===== src/rtl/scope_data_responder.sv =====
// Scoped data responder: one data register and one saturating access counter
// per scope, serviced one request at a time over valid/ready handshakes.
module scope_data_responder #(
  parameter int unsigned       DATA_W     = 32,
  parameter int unsigned       SCOPE_W    = 2,
  parameter int unsigned       NUM_SCOPES = 2,
  parameter logic [DATA_W-1:0] INIT_0     = DATA_W'(5),
  parameter logic [DATA_W-1:0] INIT_1     = DATA_W'(10),
  parameter int unsigned       CNT_W      = 8
) (
  input  logic               clk,
  input  logic               rst_n,
  input  logic               req_valid,
  output logic               req_ready,
  input  logic [SCOPE_W-1:0] req_scope,
  input  logic               req_write,
  input  logic [DATA_W-1:0]  req_wdata,
  output logic               rsp_valid,
  input  logic               rsp_ready,
  output logic [SCOPE_W-1:0] rsp_scope,
  output logic [DATA_W-1:0]  rsp_data,
  output logic               rsp_err,
  output logic [CNT_W-1:0]   rsp_count
);

  typedef enum logic [1:0] {
    IDLE   = 2'd0,
    ACCESS = 2'd1,
    RESP   = 2'd2
  } state_t;

  state_t             r_state;
  state_t             w_state_nxt;

  logic [DATA_W-1:0]  r_data [NUM_SCOPES];
  logic [CNT_W-1:0]   r_cnt  [NUM_SCOPES];

  logic [SCOPE_W-1:0] r_scope;
  logic               r_write;
  logic [DATA_W-1:0]  r_wdata;

  logic               r_req_ready;
  logic               r_rsp_valid;
  logic [SCOPE_W-1:0] r_rsp_scope;
  logic [DATA_W-1:0]  r_rsp_data;
  logic               r_rsp_err;
  logic [CNT_W-1:0]   r_rsp_count;

  logic               w_req_fire;
  logic               w_rsp_fire;
  logic               w_legal;
  logic [DATA_W-1:0]  w_cur_data;
  logic [CNT_W-1:0]   w_cur_cnt;
  logic [DATA_W-1:0]  w_new_data;
  logic [CNT_W-1:0]   w_new_cnt;

  assign w_req_fire = req_valid && r_req_ready;
  assign w_rsp_fire = r_rsp_valid && rsp_ready;
  assign w_legal    = 32'(r_scope) < NUM_SCOPES;

  // Select the captured scope's current data and count.
  always_comb begin
    w_cur_data = '0;
    w_cur_cnt  = '0;
    for (int s = 0; s < NUM_SCOPES; s++) begin
      if (r_scope == SCOPE_W'(s)) begin
        w_cur_data = r_data[s];
        w_cur_cnt  = r_cnt[s];
      end
    end
  end

  assign w_new_data = r_write ? r_wdata : w_cur_data;
  assign w_new_cnt  = (w_cur_cnt == '1) ? w_cur_cnt : w_cur_cnt + CNT_W'(1);

  always_ff @(posedge clk or negedge rst_n) begin
    if (!rst_n) r_state <= IDLE;
    else        r_state <= w_state_nxt;
  end

  always_comb begin
    w_state_nxt = r_state;
    case (r_state)
      IDLE:    if (w_req_fire) w_state_nxt = ACCESS;
      ACCESS:  w_state_nxt = RESP;
      RESP:    if (w_rsp_fire) w_state_nxt = IDLE;
      default: w_state_nxt = IDLE;
    endcase
  end

  // Handshake flags follow the next state so they line up with it.
  always_ff @(posedge clk or negedge rst_n) begin
    if (!rst_n) begin
      r_req_ready <= 1'b0;
      r_rsp_valid <= 1'b0;
    end else begin
      r_req_ready <= (w_state_nxt == IDLE);
      r_rsp_valid <= (w_state_nxt == RESP);
    end
  end

  always_ff @(posedge clk or negedge rst_n) begin
    if (!rst_n) begin
      r_scope <= '0;
      r_write <= 1'b0;
      r_wdata <= '0;
    end else if (r_state == IDLE && w_req_fire) begin
      r_scope <= req_scope;
      r_write <= req_write;
      r_wdata <= req_wdata;
    end
  end

  // Response payload is loaded in ACCESS and held until the next access.
  always_ff @(posedge clk or negedge rst_n) begin
    if (!rst_n) begin
      r_rsp_scope <= '0;
      r_rsp_data  <= '0;
      r_rsp_err   <= 1'b0;
      r_rsp_count <= '0;
    end else if (r_state == ACCESS) begin
      r_rsp_scope <= r_scope;
      r_rsp_err   <= !w_legal;
      r_rsp_data  <= w_legal ? w_new_data : '0;
      r_rsp_count <= w_legal ? w_new_cnt : '0;
    end
  end

  always_ff @(posedge clk or negedge rst_n) begin
    if (!rst_n) begin
      for (int s = 0; s < NUM_SCOPES; s++) begin
        r_data[s] <= (s == 0) ? INIT_0 : (s == 1) ? INIT_1 : '0;
        r_cnt[s]  <= '0;
      end
    end else if (r_state == ACCESS && w_legal) begin
      for (int s = 0; s < NUM_SCOPES; s++) begin
        if (r_scope == SCOPE_W'(s)) begin
          if (r_write) r_data[s] <= r_wdata;
          r_cnt[s] <= w_new_cnt;
        end
      end
    end
  end

  assign req_ready = r_req_ready;
  assign rsp_valid = r_rsp_valid;
  assign rsp_scope = r_rsp_scope;
  assign rsp_data  = r_rsp_data;
  assign rsp_err   = r_rsp_err;
  assign rsp_count = r_rsp_count;

endmodule


===== config.mk =====
export PLATFORM = asap7
export DESIGN_NAME = scope_data_responder
export DESIGN_NICKNAME = d
export VERILOG_FILES = /design/src/rtl/scope_data_responder.sv
export SDC_FILE = /design/constraint.sdc
export NUM_CORES = 1
export LEC_CHECK = 0
export CAP_MARGIN = 5
export CELL_PAD_IN_SITES_DETAIL_PLACEMENT = 0
export CELL_PAD_IN_SITES_GLOBAL_PLACEMENT = 1
export CORE_ASPECT_RATIO = 1.5
export CORE_MARGIN = 1
export CORE_UTILIZATION = 35
export CORNER = BC
export CTS_BUF_LIST = BUFx4_ASAP7_75t_R BUFx8_ASAP7_75t_R
export DETAILED_ROUTE_END_ITERATION = 12
export DONT_BUFFER_PORTS = 1
export PLACE_DENSITY = 0.64
export SLEW_MARGIN = 40
export SYNTH_ARGS = -nofsm -noshare
export SYNTH_HDL_FRONTEND = slang
export SYNTH_SLANG_ARGS = --single-unit
export TNS_END_PERCENT = 20

===== constraint.sdc =====
# times in ps, capacitances in fF
create_clock -name clk -period 170 [get_ports clk]
set_input_delay 34 -clock clk [delete_from_list [all_inputs] [get_ports clk]]
set_output_delay 34 -clock clk [all_outputs]
set_load 1 [all_outputs]

-- After elaboration in Yosys (flattened, before gate mapping)
Cells that the tools add are included.
- flip-flop bits (word level): 162
- input bits: 39
- output and inout bits: 45
- $add $sub $neg: 1
- $lt $le $gt $ge: 1
- equality and inequality tests: 5
- multiplexer cells: 11
- reduce and logical (&&, ||, !) cells: 12
- operators with widths (operator ; number):
    2-to-1 mux 32 bit ; 4
    2-to-1 mux 8 bit ; 4
    adder 8 x 1 -> 8 bit (second input constant) ; 1
    equality test 8 bit (second input constant) ; 1
    logical NOT 2 bit ; 3
    case mux 2 bit (3 select lines) ; 1
    AND reduction 3 bit ; 2
    equality test 2 x 1 -> 1 bit (second input constant) ; 2
    equality test 2 bit (second input constant) ; 2
    logical AND 1 bit ; 4
    2-to-1 mux 2 bit ; 2
    AND reduction 2 bit ; 2
    < comparator 2 bit (second input constant) ; 1
    logical NOT 1 bit ; 1

-- Depth between registers and ports, before layout
Gate-level depths: netlist of the first run.
- depth in word-level cells: 6
- gate-level depth with buffers: 8

-- Worst setup path before layout of the first run
No wires, ideal clock.
- path kind: register to register
- from: register r_scope[0]
- to: register r_cnt[11] (netlist bit)
- library setup time: 14.7 ps
- arrival time: 178.4 ps
- slack: -23.1 ps
- stages on the path, launching flop included: 8
- buffers on the path: 2
- clock period less this slack: 193.1 ps
- path through: DFFASRHQNx1 BUFx6f OR3x1 OAI21x1 AND3x1 BUFx6f AND3x2 OA31x2
- word-level cells in the longest chain between the ends: 5
- elaborated cells on any way between the ends: 10
- classes of those cells: add/sub: 1; order compare: 1; eq/ne: 2; mux: 3; reduce/logical: 3
- ends and longest elaborated chain (what ; RTL line ; source):
    start, declared ; 38 ; logic [SCOPE_W-1:0] r_scope;
    start signal, assigned ; 108 ; r_scope <= req_scope;
    logical NOT 2 bit ; 66, 137 ;
    2-to-1 mux 8 bit (2 in a row) ; 66 ; if (r_scope == SCOPE_W'(s)) begin
    adder 8 x 1 -> 8 bit / equality test 8 bit (equally long branches) ; 74 ; assign w_new_cnt = (w_cur_cnt == '1) ? w_cur_cnt : w_cur_cnt + CNT_W'(1);
    2-to-1 mux 8 bit ; 74 ;
    end signal, assigned by index ; 139 ; r_cnt[s] <= w_new_cnt;
    end, declared ; 36 ; logic [CNT_W-1:0] r_cnt [NUM_SCOPES];
Several ways; a longest one is shown, not always the timed one.
A chain may end at the register's enable or synchronous reset.

-- Worst setup path in the final report of the first run
- from: register r_scope[0]
- to: register r_cnt[10] (netlist bit)
The elaborated chain is that of the path after synthesis.

==> results of run 1 <==
-- per-layer routing --
layer,vias up,global-route usage
M1,2862,-
M2,4453,0.167
M3,277,0.163
M4,67,0.0240
M5,0,0.0221
M6,0,0
M7,-,0
-- worst max-delay path: stages (launching register included) --
cell                     delay (ps)
DFFASRHQNx1_ASAP7_75t_R          47
BUFx3_ASAP7_75t_R                23
BUFx6f_ASAP7_75t_R               15
NAND2x1_ASAP7_75t_R               6
OA211x2_ASAP7_75t_R              28
AND2x4_ASAP7_75t_R               19
AO32x1_ASAP7_75t_R               24
OA21x2_ASAP7_75t_R               19
-- cell usage in the layout (no fill, tap or decap), drive strengths merged, types with 2 or more instances in the layout --
master / Yosys / layout
OA31: 3 / 3
AND3: 5 / 5
XOR2: 3 / 3
AND2: 136 / 136
OA21: 20 / 20
DFFASRHQN: 160 / 160
OR3: 7 / 7
BUF: 53 / 183
NAND3: 2 / 2
OAI21: 2 / 2
OR4: 2 / 2
AOI21: 66 / 66
INV: 55 / 65
OR2: 8 / 8
NOR2: 39 / 39
AO32: 2 / 2
TIEHI: 1 / 160
AO31: 6 / 6
OAI22: 29 / 29
NAND2: 22 / 22
OA211: 8 / 8
AO21: 109 / 109
-- power groups by stage --
stage               clock [W]  combinational [W]  sequential (W)
finish                0.00109            0.00383         0.00292
global route          0.00115            0.00402         0.00297
global placement            0            0.00359         0.00296
floorplan                   0            0.00300         0.00288
CTS                   0.00111            0.00385         0.00294
detailed placement          0            0.00361         0.00296
-- state kept, by name (all words and copies together), names as in the netlist --
signal / count
r_cnt: 16
rsp_scope: 2
r_wdata: 32
rsp_data: 32
r_scope: 2
req_ready: 1
rsp_count: 8
r_data: 64
rsp_valid: 1
r_state: 1
r_write: 1
-- worst paths after layout --
check,depth (start not counted),start,endpoint,slack (ps)
worst max-delay path,7,r_scope[0]$_DFFE_PN0P_,r_cnt[10]$_DFFE_PN0P_,-28
worst min-delay path,3,req_wdata[3],r_wdata[3]$_DFFE_PN0P_,8
worst max register to register,7,r_scope[0]$_DFFE_PN0P_,r_cnt[10]$_DFFE_PN0P_,-28
worst min register to register,1,r_data[58]$_DFFE_PN0P_,r_data[58]$_DFFE_PN0P_,38
max in group asynchronous,4,rst_n,r_data[3]$_DFFE_PN1P_,27
min in group asynchronous,3,rst_n,r_wdata[10]$_DFFE_PN0P_,15
-- cell type report --
type	instances	area share
Clock inverter	10	0.00516
Tie cell	160	0.0486
Multi-Input combinational cell	473	0.336
Tap cell	164	0.0332
Inverter	55	0.0174
Sequential cell	160	0.421
Timing Repair Buffer	162	0.114
Clock buffer	21	0.0245
-- metrics by stage --
step	cells	util	cell area (sq um)	worst slack [ps]	setup TNS [ps]
floorplan	901	-	123	-14.8	-966
global placement	1088	0.399	131	-28.1	-1969
detailed placement	1088	0.399	131	-30.1	-2123
CTS	1200	0.437	143	-26.2	-1847
global route	1205	0.440	144	-33.0	-2618
finish	1205	0.440	144	-27.6	-1808
-- logic make-up (layout without fill, tap and decap cells) --
group / after synthesis / after routing / share of synthesized area
AO/OA/AOI/OAI: 248 / 248 / 0.238
XOR/XNOR: 3 / 3 / 0.00417
buffers and inverters: 108 / 248 / 0.0614
flip-flops: 160 / 160 / 0.526
other: 1 / 160 / 0.000379
AND/OR/NAND/NOR: 222 / 222 / 0.171
-- repair_timing --
item / CTS / global route
setup buffers: 8 / 0
pin swaps: 31 / 12
endpoints found under the hold margin: 196 / 27
cloned: 1 / 0
hold buffers: 72 / 3
endpoints found under the setup margin: 153 / 154
==> run summary, run 1 <==
Synth
- cell type with the largest total area after synthesis: DFFASRHQNx1_ASAP7_75t_R
- fraction of registers with async set/reset: 1.00
- number of instances in the synthesized netlist: 742
- number of warnings reported in the yosys synthesis log: 1
- most frequent cell after synthesis: DFFASRHQNx1_ASAP7_75t_R
- number of synthesized register bits: 160
- distinct cell type count after synthesis: 34
- mean area per synthesized cell: 0.155 sq um
- top cell types by occurrence after synthesis: DFFASRHQNx1_ASAP7_75t_R, AND2x2_ASAP7_75t_R, AO21x1_ASAP7_75t_R
- post-synthesis cell area: 115 sq um
- top cells by area in the synthesized netlist: DFFASRHQNx1_ASAP7_75t_R, AND2x2_ASAP7_75t_R, AO21x1_ASAP7_75t_R
- share of synthesized area occupied by flip-flops and latches: 0.526
- post-synth top area share: 0.526
- Primary FF master, synth: DFFASRHQNx1_ASAP7_75t_R

Route
- final wirelength: 2.51 mm
- M2 wire length: 969 microns
- DRC violation total after the first TritonRoute iteration: 144
- Residual DRC: 0
- routed wl M4: 163 microns
- detailed-route via count: 7659
- residual antenna-violating net count after detailed routing: 0
- routed wirelength normalized by instance count: 2.08 microns
- highest metal used: M5
- detailed-router iteration count before antenna repair: 4
- drt via density: 6.36
- M3 WL: 1.32 mm

Critical path
- critical path startpoint category: flop
- Arr. time, crit path: 232 ps
- nature of the critical path endpoint: flop
- required time at the worst-slack endpoint: 204 ps
- crit-path max FO: 6
- path type of the worst setup path: reg -> reg

Power
- Net Sw Frac: 0.368
- part of the total power dissipated in the clock network: 0.139
- Sequential Power Share: 0.373
- Internal Pwr Total: 0.00496 W
- switching power: 0.00288 W
- power per cell area: 54500 nW/um^2
- Combinational Power Share: 0.489
- leakage power summed over all cells: 72.0 nW
- largest voltage drop on the vdd net: 0.0117 V
- post-layout total power: 0.00784 W

Clock network
- number of buffers on the longest clock path: 2
- CTS sink count: 160
- CTS H-tree depth: 4
- TritonCTS clock tree: built
- worst-skew pair later-pin latency: 50 ps
- Num CTS Buffers: 17
- Reg clk slew, reported paths: 14 ps
- CTS root buf: BUFx8_ASAP7_75t_R

Timing
- final hold slack: 7.67 ps
- Final Worst Setup Slack: -27.6 ps
- Highest Clock Rate: 5060 MHz
- relative slew slack: 0.537
- Post-Route Skew: 3.88 ps
- max-slew violation count: 0
- unrepaired setup endpoints after global routing: true
- measured slew at the worst slew-check pin: 148 ps
- final worst path period share: 1.16
- final hold vios: 0
- Setup violations, final: 122
- Final Critical Period: 198 ps

Finish
- area overhead of the layout relative to synthesis: 24.8%
- final net count: 1068
- antenna cell count: 0
- share of final-layout standard cells stronger than drive strength 1: 0.373
- Multi-input gate area: 48.4 sq um
- filler cell count in the final layout: 1704
- Sequential Area: 60.7 sq um

Floorplan
- Die ar.: 408 sq um
- total core area: 328 sq um
- number of top-level pins: 84
- overall die width: 16.8 microns
- Die Y-Extent: 24.2 microns
- effective utilization at floorplan: 0.352
- row count: 82

Place
- gpl congestion: 0.563
- Final HPWL DP: 1.72 mm
- Port Buffer Count: 0

GRT
- first-pass GRT wire length: 3.92 mm
- maximum number of pins on one net before global-route repair: 161
- global route total overflow: 0
- GRT Overall Usage: 0.0771
- number of global-route vias before repair: 7233

Run status
- status: finished, violations left
- violated checks: setup timing

Run
- max-cap violation count: 0

Min path
- worst min path class: in -> reg

(Power assumes the default switching activity.)
==> run 2, diff against run 1 <==
--- a/config.mk
+++ b/config.mk
@@ -8,7 +8,7 @@
 export CAP_MARGIN = 5
 export CELL_PAD_IN_SITES_DETAIL_PLACEMENT = 0
 export CELL_PAD_IN_SITES_GLOBAL_PLACEMENT = 1
-export CORE_ASPECT_RATIO = 1.5
+export CORE_ASPECT_RATIO = 0.6
 export CORE_MARGIN = 1
 export CORE_UTILIZATION = 35
 export CORNER = BC
==> run summary, run 2 (same netlist as run 1, synthesis figures left out) <==
Route
- routed wirelength normalized by instance count: 2.27 microns
- detailed-route via count: 7794
- drt via density: 6.80
- M2 wire length: 1.20 mm
- M3 WL: 1.10 mm
- final wirelength: 2.60 mm
- DRC violation total after the first TritonRoute iteration: 124
- detailed-router iteration count before antenna repair: 4
- residual antenna-violating net count after detailed routing: 0
- Residual DRC: 0
- routed wl M4: 239 microns

Clock network
- Reg clk slew, reported paths: 13 ps
- Num CTS Buffers: 17
- worst-skew pair later-pin latency: 50 ps
- CTS sink count: 160
- CTS H-tree depth: 4
- CTS root buf: BUFx8_ASAP7_75t_R
- number of buffers on the longest clock path: 2
- TritonCTS clock tree: built

GRT
- number of global-route vias before repair: 6903
- global route total overflow: 0
- maximum number of pins on one net before global-route repair: 158
- GRT Overall Usage: 0.0788
- first-pass GRT wire length: 3.97 mm

Timing
- Final Worst Setup Slack: -31.2 ps
- max-slew violation count: 0
- measured slew at the worst slew-check pin: 134 ps
- final hold vios: 0
- Setup Total Neg Slack: -1903 ps
- Post-Route Skew: 3.83 ps
- Setup violations, final: 154
- relative slew slack: 0.582
- final worst path period share: 1.18
- Highest Clock Rate: 4970 MHz
- unrepaired setup endpoints after global routing: true
- Final Critical Period: 201 ps

Critical path
- path type of the worst setup path: reg -> reg
- critical path startpoint category: flop
- Arr. time, crit path: 236 ps
- nature of the critical path endpoint: flop
- required time at the worst-slack endpoint: 205 ps
- crit-path max FO: 7
- r2r worst-path depth: 8

Place
- Port Buffer Count: 0
- Final HPWL DP: 1.78 mm
- gpl congestion: 0.546

Run
- max-cap violation count: 0

Floorplan
- row count: 51
- effective utilization at floorplan: 0.358
- overall die width: 25.4 microns
- total core area: 322 sq um
- Die Y-Extent: 16.1 microns
- number of top-level pins: 84
- Die ar.: 409 sq um

Power
- power per cell area: 55500 nW/um^2
- leakage power summed over all cells: 71.8 nW
- Sequential Power Share: 0.370
- part of the total power dissipated in the clock network: 0.143
- Net Sw Frac: 0.372
- switching power: 0.00294 W
- Internal Pwr Total: 0.00496 W
- Combinational Power Share: 0.487
- largest voltage drop on the vdd net: 0.0118 V
- post-layout total power: 0.00790 W

Finish
- final net count: 1070
- area overhead of the layout relative to synthesis: 23.3%
- most used cells in the layout excluding fill and tap cells: DFFASRHQNx1_ASAP7_75t_R, TIEHIx1_ASAP7_75t_R, AND2x2_ASAP7_75t_R, AO21x1_ASAP7_75t_R, BUFx2_ASAP7_75t_R
- flip-flop count of the largest register, all copies and words added: 64
- share of final-layout standard cells stronger than drive strength 1: 0.376
- antenna cell count: 0
- register with the most flip-flops: r_data
- Final Util: 0.442

Run status
- status: finished, violations left
- violated checks: setup timing

Min path
- worst min path class: in -> async

run 2: worst paths after layout:
path / slack, ps / startpoint / end
worst min register to register: 38 / r_data[34]$_DFFE_PN1P_ / r_data[34]$_DFFE_PN1P_
max in group asynchronous: 100 / rst_n / r_cnt[3]$_DFFE_PN0P_
worst max register to register: -31 / r_scope[0]$_DFFE_PN0P_ / r_cnt[12]$_DFFE_PN0P_
worst min-delay path: 7 / rst_n / r_data[32]$_DFFE_PN1P_
worst max-delay path: -31 / r_scope[0]$_DFFE_PN0P_ / r_cnt[12]$_DFFE_PN0P_
min in group clk: 8 / req_wdata[1] / r_wdata[1]$_DFFE_PN0P_
run 2: area by class of cell:
type / count / area, sq um
clock buffers: 20 / 3.50
clock inverters: 12 / 1.01
fillers: 1653 / 180
inverters: 55 / 2.48
multi-input cells: 473 / 48.4
flip-flops and latches: 160 / 60.7
well taps: 102 / 2.97
tie cells: 160 / 7.00
repair buffers: 164 / 16.2
run 2: power by group through the flow:
| stage | Clock, W | Sequential, W | Combinational [W] |
|---|---|---|---|
| 4_1_cts | 0.00115 | 0.00293 | 0.00379 |
| 5_1_grt | 0.00120 | 0.00297 | 0.00403 |
| 6_report | 0.00113 | 0.00292 | 0.00385 |
| 2_1_floorplan | 0 | 0.00288 | 0.00300 |
| 3_3_place_gp | 0 | 0.00296 | 0.00361 |
| 3_5_place_dp | 0 | 0.00295 | 0.00363 |
run 2: layer usage:
metal / up-vias / part of all wire / track usage
M7: - / 0 / 0
M6: 0 / 0 / 0
M5: 0 / 0.025 / 0.0173
M4: 69 / 0.092 / 0.0317
M3: 389 / 0.42 / 0.133
M2: 4469 / 0.46 / 0.209
M1: 2867 / - / -
run 2: timing repair:
| item | CTS | global route |
|---|---|---|
| pin swaps | 11 | 18 |
| endpoints found under the hold margin | 193 | 21 |
| setup buffers | 4 | 5 |
| endpoints found under the setup margin | 155 | 155 |
| gates cloned | 2 | 0 |
| hold buffers | 76 | 3 |
run 2: worst max-delay path, stage by stage, from the launching register on:
cell and delay (ps):
DFFASRHQNx1_ASAP7_75t_R 46, BUFx6f_ASAP7_75t_R 20, BUFx6f_ASAP7_75t_R 15, AND2x4_ASAP7_75t_R 14, AOI211x1_ASAP7_75t_R 17, BUFx3_ASAP7_75t_R 18, AND3x1_ASAP7_75t_R 17, OA211x2_ASAP7_75t_R 22
OA21x2_ASAP7_75t_R 17
run 2: per-stage QoR:
step | setup slack (ps) | std cells | hold WS, ps | instance area [sq um]
floorplan | -14.8 | 901 | 8.21 | 123
global placement | -27.0 | 1023 | 29.0 | 129
detailed placement | -27.3 | 1023 | 26.0 | 129
CTS | -27.2 | 1136 | 4.36 | 140
global route | -34.6 | 1146 | 3.40 | 142
finish | -31.2 | 1146 | 7.23 | 142
==> run 3, diff against run 2 <==
--- a/config.mk
+++ b/config.mk
@@ -7,7 +7,7 @@
 export LEC_CHECK = 0
 export CAP_MARGIN = 5
 export CELL_PAD_IN_SITES_DETAIL_PLACEMENT = 0
-export CELL_PAD_IN_SITES_GLOBAL_PLACEMENT = 1
+export CELL_PAD_IN_SITES_GLOBAL_PLACEMENT = 2
 export CORE_ASPECT_RATIO = 0.6
 export CORE_MARGIN = 1
 export CORE_UTILIZATION = 35
@@ -15,7 +15,9 @@
 export CTS_BUF_LIST = BUFx4_ASAP7_75t_R BUFx8_ASAP7_75t_R
 export DETAILED_ROUTE_END_ITERATION = 12
 export DONT_BUFFER_PORTS = 1
-export PLACE_DENSITY = 0.64
+export MAX_ROUTING_LAYER = M5
+export PLACE_DENSITY = 0.72
+export RECOVER_POWER = 100
 export SLEW_MARGIN = 40
 export SYNTH_ARGS = -nofsm -noshare
 export SYNTH_HDL_FRONTEND = slang
==> run summary, run 3 (same netlist as run 1, synthesis figures left out) <==
Run status
- status: finished, violations left
- violated checks: setup timing

Clock network
- CTS root buf: BUFx8_ASAP7_75t_R
- worst-skew pair later-pin latency: 50 ps
- CTS sink count: 160
- number of buffers on the longest clock path: 2
- CTS H-tree depth: 4
- Num CTS Buffers: 17
- TritonCTS clock tree: built
- Reg clk slew, reported paths: 15 ps

Critical path
- source of the worst register-to-register timing path: r_scope[0]$_DFFE_PN0P_
- path type of the worst setup path: reg -> reg
- worst-path cell chain: BUFx6f > AND2x4 > AOI211x1 > BUFx3 > AND3x1 > OA211x2 > OA21x2
- r2r endpoint: r_cnt[12]$_DFFE_PN0P_
- CP peak stage delay: 49 ps
- r2r worst-path depth: 7
- nature of the critical path endpoint: flop
- critical path startpoint category: flop
- required time at the worst-slack endpoint: 204 ps
- crit-path max FO: 7
- cell type of the slowest stage on the worst timing path: DFFASRHQNx1_ASAP7_75t_R
- Arr. time, crit path: 227 ps
- minimum setup slack among reg-to-reg paths: -23 ps

Floorplan
- overall die width: 25.4 microns
- row count: 51
- number of top-level pins: 84
- total core area: 322 sq um
- effective utilization at floorplan: 0.358
- Die ar.: 409 sq um
- Die Y-Extent: 16.1 microns

Finish
- antenna cell count: 0
- final net count: 1073
- area overhead of the layout relative to synthesis: 22.7%
- most used cells in the layout excluding fill and tap cells: DFFASRHQNx1_ASAP7_75t_R, TIEHIx1_ASAP7_75t_R, AND2x2_ASAP7_75t_R, AO21x1_ASAP7_75t_R, BUFx2_ASAP7_75t_R
- flip-flop count of the largest register, all copies and words added: 64
- Final Util: 0.440
- register with the most flip-flops: r_data
- share of final-layout standard cells stronger than drive strength 1: 0.374

Run
- max-cap violation count: 0

Timing
- relative slew slack: 0.429
- Final Worst Setup Slack: -22.6 ps
- Post-Route Skew: 3.86 ps
- measured slew at the worst slew-check pin: 183 ps
- final worst path period share: 1.13
- final hold vios: 0
- Setup violations, final: 129
- Final Critical Period: 193 ps
- Highest Clock Rate: 5190 MHz
- unrepaired setup endpoints after global routing: true
- max-slew violation count: 0

Power
- Internal Pwr Total: 0.00495 W
- leakage power summed over all cells: 70.4 nW
- Combinational Power Share: 0.488
- Net Sw Frac: 0.370
- largest voltage drop on the vdd net: 0.0138 V
- Sequential Power Share: 0.372
- power per cell area: 55500 nW/um^2
- part of the total power dissipated in the clock network: 0.140
- switching power: 0.00291 W

Min path
- Hold Path Origin: req_wdata[30]
- hold depth: 3
- worst min path class: in -> reg
- end point of the most critical hold path: r_wdata[30]$_DFFE_PN0P_

Place
- gpl congestion: 0.602
- Port Buffer Count: 0
- Final HPWL DP: 1.77 mm
- post-placement worst setup slack: -31.6 ps

Route
- drt via density: 6.90
- detailed-router iteration count before antenna repair: 3
- routed wirelength normalized by instance count: 2.33 microns
- detailed-route via count: 7925
- final wirelength: 2.68 mm
- residual antenna-violating net count after detailed routing: 0
- Residual DRC: 0
- DRC violation total after the first TritonRoute iteration: 198

GRT
- global route total overflow: 0
- maximum number of pins on one net before global-route repair: 153
- number of global-route vias before repair: 6952
- first-pass GRT wire length: 4.02 mm
- GRT Overall Usage: 0.103

==> run 3: cell count changes in the layout (fill, tap and decap cells not counted), sizes merged <==
cell	delta
BUF	+5
INV	-2
==> run 3: worst max-delay path: cells and delay by family (launching register included) <==
kind	cells	cell delay [ps]
and+or+nand+nor	2	31
buffers and inverters	2	40
DFF	1	49
AOI/OAI and AO/OA	3	57
==> run 3: worst max-delay path by stage <==
| stage | startpoint | end | cells past startpoint |
|---|---|---|---|
| 6_report | r_scope[0]$_DFFE_PN0P_ | r_cnt[12]$_DFFE_PN0P_ | 7 |
| 5_1_grt | r_scope[0]$_DFFE_PN0P_ | r_cnt[9]$_DFFE_PN0P_ | 7 |
| 4_1_cts | r_scope[0]$_DFFE_PN0P_ | rsp_count[3]$_DFFE_PN0P_ | 7 |
| 3_5_place_dp | r_scope[0]$_DFFE_PN0P_ | r_cnt[9]$_DFFE_PN0P_ | 6 |
| 3_3_place_gp | r_scope[0]$_DFFE_PN0P_ | r_cnt[6]$_DFFE_PN0P_ | 7 |
| 2_1_floorplan | r_scope[0]$_DFFE_PN0P_ | rsp_count[3]$_DFFE_PN0P_ | 7 |
==> run 3: area by class of cell <==
| class | count | area [sq um] |
|---|---|---|
| multi-input cells | 473 | 48.1 |
| tie cells | 160 | 7.00 |
| clock buffers | 22 | 3.56 |
| flip-flops and latches | 160 | 60.7 |
| inverters | 55 | 2.52 |
| clock inverters | 10 | 0.758 |
| repair buffers | 167 | 16.0 |
| well taps | 102 | 2.97 |
| fillers | 1688 | 180 |
==> run 3: per-layer routing <==
metal / share of wire / track usage / wire length [microns]
M5: 0.027 / 0.0174 / 73
M3: 0.43 / 0.135 / 1140
M2: 0.46 / 0.213 / 1240
M4: 0.085 / 0.0281 / 227
M7: 0 / - / 0
M6: 0 / - / 0
==> run 3: what timing repair did <==
item / CTS / global route
setup endpoints to repair: 120 / 143
setup buffers: 1 / 6
cloned: 0 / 4
pin swaps: 52 / 21
endpoints found under the hold margin: 192 / 23
hold buffers: 77 / 3
==> run 3: through the flow <==
step	cells	instance area, sq um	hold WS (ps)	power (W)	TNS (ps)
final	1149	142	7.76	0.00787	-1724
after global routing	1149	142	4.87	0.00816	-2391
after CTS	1134	140	1.43	0.00783	-1826
after detailed placement	1025	129	29.8	0.00662	-2161
after global placement	1025	129	29.2	0.00661	-2112
after floorplan	901	123	8.21	0.00588	-966
==> run 3: power by group through the flow <==
stage,sequential [W],combinational (W),clock (W)
finish,0.00293,0.00384,0.00110
global route,0.00298,0.00402,0.00116
CTS,0.00293,0.00377,0.00112
detailed placement,0.00296,0.00366,0
global placement,0.00297,0.00364,0
floorplan,0.00288,0.00300,0
